--- config.mk ---
export PLATFORM = ihp-sg13g2
export DESIGN_NAME = alu_core
export DESIGN_NICKNAME = d
export VERILOG_FILES = /design/src/rtl/alu_core.sv
export SDC_FILE = /design/constraint.sdc
export NUM_CORES = 1
export LEC_CHECK = 0
export ABC_AREA = 0
export CORE_UTILIZATION = 40
export CTS_BUF_LIST = sg13g2_buf_16
export DETAILED_ROUTE_END_ITERATION = 8
export DONT_BUFFER_PORTS = 1
export PLACE_DENSITY_LB_ADDON = 0.12
export RECOVER_POWER = 50
export SYNTH_ARGS = -nofsm -noshare
export SYNTH_HDL_FRONTEND = slang
export SYNTH_SLANG_ARGS = --single-unit
--- constraint.sdc ---
create_clock -name clk -period 3.4 [get_ports clk]
set_clock_uncertainty 0.2 [all_clocks]
set_input_delay 0.17 -clock clk [delete_from_list [all_inputs] [get_ports clk]]
set_output_delay 0.17 -clock clk [all_outputs]
set_load 0.01 [all_outputs]
--- src/rtl/alu_core.sv ---
// Registered ALU for the execute stage: AND/OR/ADD/SUB with zero, negative,
// carry and overflow flags, one cycle of latency, valid strobe alongside.
module alu_core #(
  parameter int WIDTH = 8
) (
  input  logic             clk,
  input  logic             reset,
  input  logic             InValid,
  input  logic [WIDTH-1:0] SrcA,
  input  logic [WIDTH-1:0] SrcB,
  input  logic [1:0]       ALUControl,
  output logic [WIDTH-1:0] ALUResult,
  output logic             Zero,
  output logic             Negative,
  output logic             Carry,
  output logic             Overflow,
  output logic             OutValid
);

  localparam logic [1:0] OP_AND = 2'b00;
  localparam logic [1:0] OP_OR  = 2'b01;
  localparam logic [1:0] OP_ADD = 2'b10;
  localparam logic [1:0] OP_SUB = 2'b11;

  // SUB reuses the adder as A + ~B + 1, so carry-out doubles as not-borrow.
  function automatic logic [WIDTH:0] add_carry(input logic [WIDTH-1:0] a,
                                               input logic [WIDTH-1:0] b,
                                               input logic             cin);
    return {1'b0, a} + {1'b0, b} + {{WIDTH{1'b0}}, cin};
  endfunction

  // Signed overflow: operands (after B inversion) agree in sign, result does not.
  function automatic logic signed_ovf(input logic signed [WIDTH-1:0] a,
                                      input logic signed [WIDTH-1:0] b,
                                      input logic signed [WIDTH-1:0] r);
    return (a[WIDTH-1] == b[WIDTH-1]) && (r[WIDTH-1] != a[WIDTH-1]);
  endfunction

  logic                    w_is_sub_p0;
  logic        [WIDTH-1:0] w_b_p0;
  logic        [WIDTH:0]   w_sum_p0;
  logic signed [WIDTH-1:0] w_result_p0;
  logic                    w_carry_p0;
  logic                    w_ovf_p0;

  always_comb begin
    w_is_sub_p0 = (ALUControl == OP_SUB);
    w_b_p0      = w_is_sub_p0 ? ~SrcB : SrcB;
    w_sum_p0    = add_carry(SrcA, w_b_p0, w_is_sub_p0);
    w_result_p0 = '0;
    w_carry_p0  = 1'b0;
    w_ovf_p0    = 1'b0;
    case (ALUControl)
      OP_AND: w_result_p0 = SrcA & SrcB;
      OP_OR:  w_result_p0 = SrcA | SrcB;
      OP_ADD, OP_SUB: begin
        w_result_p0 = w_sum_p0[WIDTH-1:0];
        w_carry_p0  = w_sum_p0[WIDTH];
        w_ovf_p0    = signed_ovf(SrcA, w_b_p0, w_sum_p0[WIDTH-1:0]);
      end
      default: w_result_p0 = '0;
    endcase
  end

  // p0 -> p1: output register stage
  logic signed [WIDTH-1:0] r_result_p1;
  logic                    r_zero_p1;
  logic                    r_carry_p1;
  logic                    r_ovf_p1;
  logic                    r_vld_p1;

  always_ff @(posedge clk) begin
    if (reset) begin
      r_result_p1 <= '0;
      r_zero_p1   <= 1'b1;
      r_carry_p1  <= 1'b0;
      r_ovf_p1    <= 1'b0;
      r_vld_p1    <= 1'b0;
    end else begin
      r_vld_p1 <= InValid;
      if (InValid) begin
        r_result_p1 <= w_result_p0;
        r_zero_p1   <= (w_result_p0 == '0);
        r_carry_p1  <= w_carry_p0;
        r_ovf_p1    <= w_ovf_p0;
      end
    end
  end

  assign ALUResult = r_result_p1;
  assign Zero      = r_zero_p1;
  assign Negative  = r_result_p1[WIDTH-1];
  assign Carry     = r_carry_p1;
  assign Overflow  = r_ovf_p1;
  assign OutValid  = r_vld_p1;

endmodule

==> results.cfg, run 1 <==
[outcome]
status = complete, no violations

[layout]
drive_gt1_share_pct = 5.17
area_growth_pct = -4.90
final_cell_area_sq_um = 3410
post-route-util_pct = 40.0
fin_cells = 290
nets = 313
antenna_cells = 0

[global_routing]
grt_pass1_wl_microns = 11500
grt_overflow = 0
grt_max_degree = 31
grt_pass1_vias = 1866
grt_usage_pct = 5.65
antenna_found_initial = 0

[clocking]
cts-root-buf = buf_16
htree_levels = 1
clk_pin_slew_ps = 20
clock_latency_ps = 120
clock_sinks = 12
cts_setup_buffers = 0
cts_tree = built
cts_hold_buf = 2
ctsLongestPathBuffers = 2
cts_buffers = 3
cts_resized = 0

[route]
num_vias = 1962
postRouteAntennaNets = 0
totalWireLength_microns = 7100
via_per_inst = 6.77
drtIter0Drc = 96
post_drt_wl_per_cell_microns = 24.5
drc = 0
firstDrtPassIters = 5

[worst_setup_path]
crit_arrival_ps = 2060
endpoint_kind = flop
start_kind = input port
cp.required_ps = 3200
timing.rr.end = ALUResult[3]
worstSetupPathType = in -> reg
crit_path_max_fanout = 30
reg2reg_from = ALUResult[3]
critical-path-max-stage-delay_ps = 340
ff2ff_path_depth = 3
worst-path-buf-inv = 1
critical_path.cell_chain = nand2_1 -> nand4_1 -> nand4_1 -> a221oi_1 -> buf_1 -> o21ai_1 -> nand3_1 -> nor4_1 -> nor4_1 -> and4_1 -> nor3_1
rrSetupSlack_ps = 2670
crit_path_top_delay_cell = nand4_1
crit_family = simple AND/OR/NAND/NOR gates

[sta]
tightest_slew_ps = 371
drv_slew = 0
period_share_pct = 66.4
rsz0062_at_grt = false
holdWs_ps = 41.5
max_freq_ghz = 0.443
slew-limit-headroom_pct = 85.2
drv_fanout = 0
finalSetupViolCount = 0
hold_violations = 0
fin_ws_ps = 1140
min_period_ps = 2260
finalSetupTns_ps = 0

[logic_synthesis]
syn_area_per_cell_sq_um = 12.3
synthDistinctLibCells = 39
ys.flop_type = dfrbpq_1
postSynthCellCount = 292
synth.cell_area_sq_um = 3590
yosysSeqAreaShare_pct = 16.4
ys_warn_count = 1
synth-seq-cells = 12

[min_path]
worstHoldStart = InValid
hp-class = in -> reg
holdPathEnd = ALUResult[7]
min_path_cells = 2

[power]
leakage_nw = 329
max-vdd-ir-drop_uv = 1360
total_power_mw = 0.501
p_per_area_nw_per_um2 = 147

[die]
core_sq_um = 8530
nWellTaps = 0
design.die.area_sq_um = 16800
die_w_microns = 130
boundaryPins = 34
start_util_pct = 42.1
die_h_microns = 130
rows = 24

[place]
placed_area_sq_um = 3220
port_buffers = 0
dpl.cell_count = 281
gp_congestion = 0.476
dp_hpwl_microns = 5380
dpl_worst_slack_ps = 1040

[flow_run]
drv_cap = 0
[routing by layer]
| metal | up-vias | wire length (microns) | share of wire, % | GRT usage [%] |
|---|---|---|---|---|
| Metal1 | 1042 | - | - | - |
| Metal2 | 885 | 3760 | 53 | 14.5 |
| Metal3 | 35 | 3240 | 46 | 8.80 |
| Metal4 | 0 | 104 | 1.5 | 0 |
| Metal5 | - | 0 | 0 | 0 |
[cells in the final DEF, fill, tap and decap left out, drive strengths merged, types with 11 or more instances in the layout]
cell    count
o21ai      18
nand2b     12
nand2      23
nor2b      12
buf        11
dfrbpq     12
tiehi      12
a21oi      34
nand3      17
nor2       26
nor3       15
[sequential cells by signal (all words and copies together), names as in the netlist]
name / cells
ALUResult: 8
Overflow: 1
Carry: 1
OutValid: 1
Zero: 1
[cell families after synthesis]
group | count (synthesis) | share of synthesized area, %
AOI/OAI and AO/OA | 75 | 21.6
xor gates and xnor gates | 8 | 3.23
buffers and inverters | 34 | 14.7
DFF | 12 | 16.4
muxes | 4 | 2.07
other | 1 | 0.202
and+or+nand+nor | 158 | 41.9
[Yosys cell counts (all sizes together) (9+ instances only)]
| cell | n | area [sq um] |
|---|---|---|
| nor2 | 26 | 189 |
| nor4 | 10 | 120 |
| nand2b | 12 | 114 |
| nand2 | 23 | 167 |
| a21o | 9 | 116 |
| nor3 | 15 | 151 |
| a21oi | 34 | 314 |
| dfrbpq | 12 | 588 |
| nor2b | 12 | 109 |
| nand4 | 10 | 109 |
| buf | 26 | 483 |
| o21ai | 18 | 163 |
| nand3 | 17 | 154 |
[power by group]
part | total, mW | switching (mW) | internal (mW)
clock network | 0.167 | 0.0388 | 0.128
logic | 0.124 | 0.0685 | 0.0559
registers | 0.209 | 0.00621 | 0.203
[layout make-up]
type,instances,area (sq um)
clock buffers,3,136
fillers,575,5120
inverters,8,43.5
multi-input cells,245,2470
flip-flops and latches,12,588
tie cells,12,87.1
repair buffers,10,90.7
[how the worst max path moves through the flow]
| stage | startpoint | end | slack, ps | depth (start not counted) |
|---|---|---|---|---|
| after CTS | ALUControl[1] | ALUResult[7] | 1170 | 11 |
| final | ALUControl[1] | ALUResult[7] | 1140 | 11 |
| after global placement | ALUControl[1] | ALUResult[7] | 1060 | 11 |
| after detailed placement | ALUControl[1] | ALUResult[7] | 1040 | 11 |
| after floorplan | ALUControl[0] | ALUResult[7] | 1490 | 12 |
| after global routing | ALUControl[1] | Zero | 900 | 11 |
(Power assumes the default switching activity.)
==> run 2: changes to the inputs <==
==> constraint.sdc (replaced) <==
create_clock -name clk -period 1.9 [get_ports clk]
set_clock_uncertainty 0.2 [all_clocks]
set_input_delay 0.095 -clock clk [delete_from_list [all_inputs] [get_ports clk]]
set_output_delay 0.095 -clock clk [all_outputs]
set_load 0.01 [all_outputs]
==> run 2 against run 1 <==
The flow now finishes with violations (hold timing). Total power rose by 88%. Highest routed layer unchanged. Sequential power increased by 79%. Global-route usage is 0.083 points higher.
==> results.cfg, run 2 (synthesis gave the netlist of run 1 again) <==
[die]
core_sq_um = 8530
nWellTaps = 0
design.die.area_sq_um = 16800
die_w_microns = 130
start_util_pct = 42.1
boundaryPins = 34
rows = 24
die_h_microns = 130

[sta]
drv_fanout = 0
finalSetupTns_ps = 0
period_share_pct = 93.9
finalSetupViolCount = 0
hold_violations = 4
drv_slew = 0
tightest_slew_ps = 286
max_freq_ghz = 0.561
min_period_ps = 1780
slew-limit-headroom_pct = 88.6
holdWs_ps = -18.3

[power]
p_per_area_nw_per_um2 = 249
max-vdd-ir-drop_uv = 2100
leakage_nw = 309

[clocking]
clock_latency_ps = 120
cts-root-buf = buf_16
cts_buffers = 3
clock_sinks = 12
clk_pin_slew_ps = 20
htree_levels = 1
ctsLongestPathBuffers = 2
cts_tree = built

[worst_setup_path]
crit_path_top_delay_cell = nor4_2
crit_family = simple AND/OR/NAND/NOR gates
critical-path-max-stage-delay_ps = 310
worst-path-buf-inv = 2
worstSetupPathType = in -> reg
crit_path_max_fanout = 30
crit_arrival_ps = 1580
cp.required_ps = 1690
critical_path.cell_chain = and2_2 -> buf_8 -> nand2b_2 -> a22oi_1 -> a221oi_1 -> nor4_2 -> buf_1 -> a21o_1 -> nand4_1 -> and2_1 -> or4_1 -> o21ai_1
start_kind = input port
endpoint_kind = flop

[global_routing]
grt_max_degree = 31
grt_usage_pct = 5.73
grt_overflow = 0
grt_pass1_vias = 2045
grt_pass1_wl_microns = 11900
antenna_found_initial = 0

[route]
firstDrtPassIters = 4
postRouteAntennaNets = 0
post_drt_wl_per_cell_microns = 21.7
drc = 0
drtIter0Drc = 126
via_per_inst = 6.43
num_vias = 2109
totalWireLength_microns = 7130

[place]
port_buffers = 0
dp_hpwl_microns = 5390
gp_congestion = 0.479
dpl.cell_count = 310

[layout]
layout_commonest_cell = buf_1
nets = 351
fin_cells = 328
antenna_cells = 0
drive_gt1_share_pct = 8.54
post-route-util_pct = 44.3
area_growth_pct = 5.36
largest_reg_flops = 8
layout_common_cells = buf_1, a21oi_1, nor2_1

[min_path]
hp-class = in -> reg

[flow_run]
drv_cap = 0

[outcome]
violations = hold timing
status = finished, violations left
-- run 2: cell types whose count changed in the layout (fill, tap and decap cells not counted), moves of 2 or more --
| cell | before | now |
|---|---|---|
| buf_4 | 0 | 4 |
| buf_1 | 8 | 35 |
| buf_2 | 0 | 5 |
| nor4_1 | 9 | 7 |
| nor4_2 | 1 | 3 |
-- run 2: final timing paths --
path / start / end / slack (ps) / cells past startpoint
max: ALUControl[1] / Zero / 120 / 12
min: ALUControl[1] / Carry / -20 / 3
max reg2reg: ALUResult[1] / ALUResult[1] / 1150 / 3
min reg2reg: Carry / Carry / 130 / 2
-- run 2: per-layer routing --
| metal | wire length, microns | part of all wire (%) | track usage, % | vias up |
|---|---|---|---|---|
| Metal1 | - | - | - | 1119 |
| Metal2 | 3710 | 52 | 14.0 | 954 |
| Metal3 | 3330 | 47 | 9.44 | 36 |
| Metal4 | 89 | 1.2 | 0 | 0 |
| Metal5 | 0 | 0 | 0 | - |
-- run 2: area by class of cell --
cell class	instances	area, sq um
tie cells	12	87.1
clock buffers	3	136
fillers	557	4750
repair buffers	48	430
multi-input cells	245	2500
flip-flops and latches	12	588
inverters	8	43.5
-- run 2: timing repair --
| action | CTS | global route |
|---|---|---|
| endpoints found under the hold margin | 12 | 0 |
| setup endpoints to repair | 0 | 5 |
| hold buffers | 3 | 0 |
| resized for setup | 0 | 6 |
| setup buffers | 0 | 8 |
-- run 2: report_power, final --
group          switching, mW  internal [mW]
clock network         0.0715          0.230
registers             0.0112          0.363
logic                  0.133          0.135
total                  0.215          0.727
-- run 2: metrics by stage --
| stage | instance area, sq um | setup slack, ps | total power [mW] |
|---|---|---|---|
| 2_1_floorplan | 3670 | 61.6 | 0.611 |
| 3_3_place_gp | 3440 | -130 | 0.613 |
| 3_5_place_dp | 3440 | -118 | 0.613 |
| 4_1_cts | 3620 | 7.16 | 0.923 |
| 5_1_grt | 3780 | -9.73 | 0.990 |
| 6_report | 3780 | 116 | 0.943 |
-- run 2: worst register-to-register path, stage by stage (launching register included) --
cell and delay (ps):
dfrbpq_1 200, nor2b_1 120, a21oi_1 40, nor2_1 60
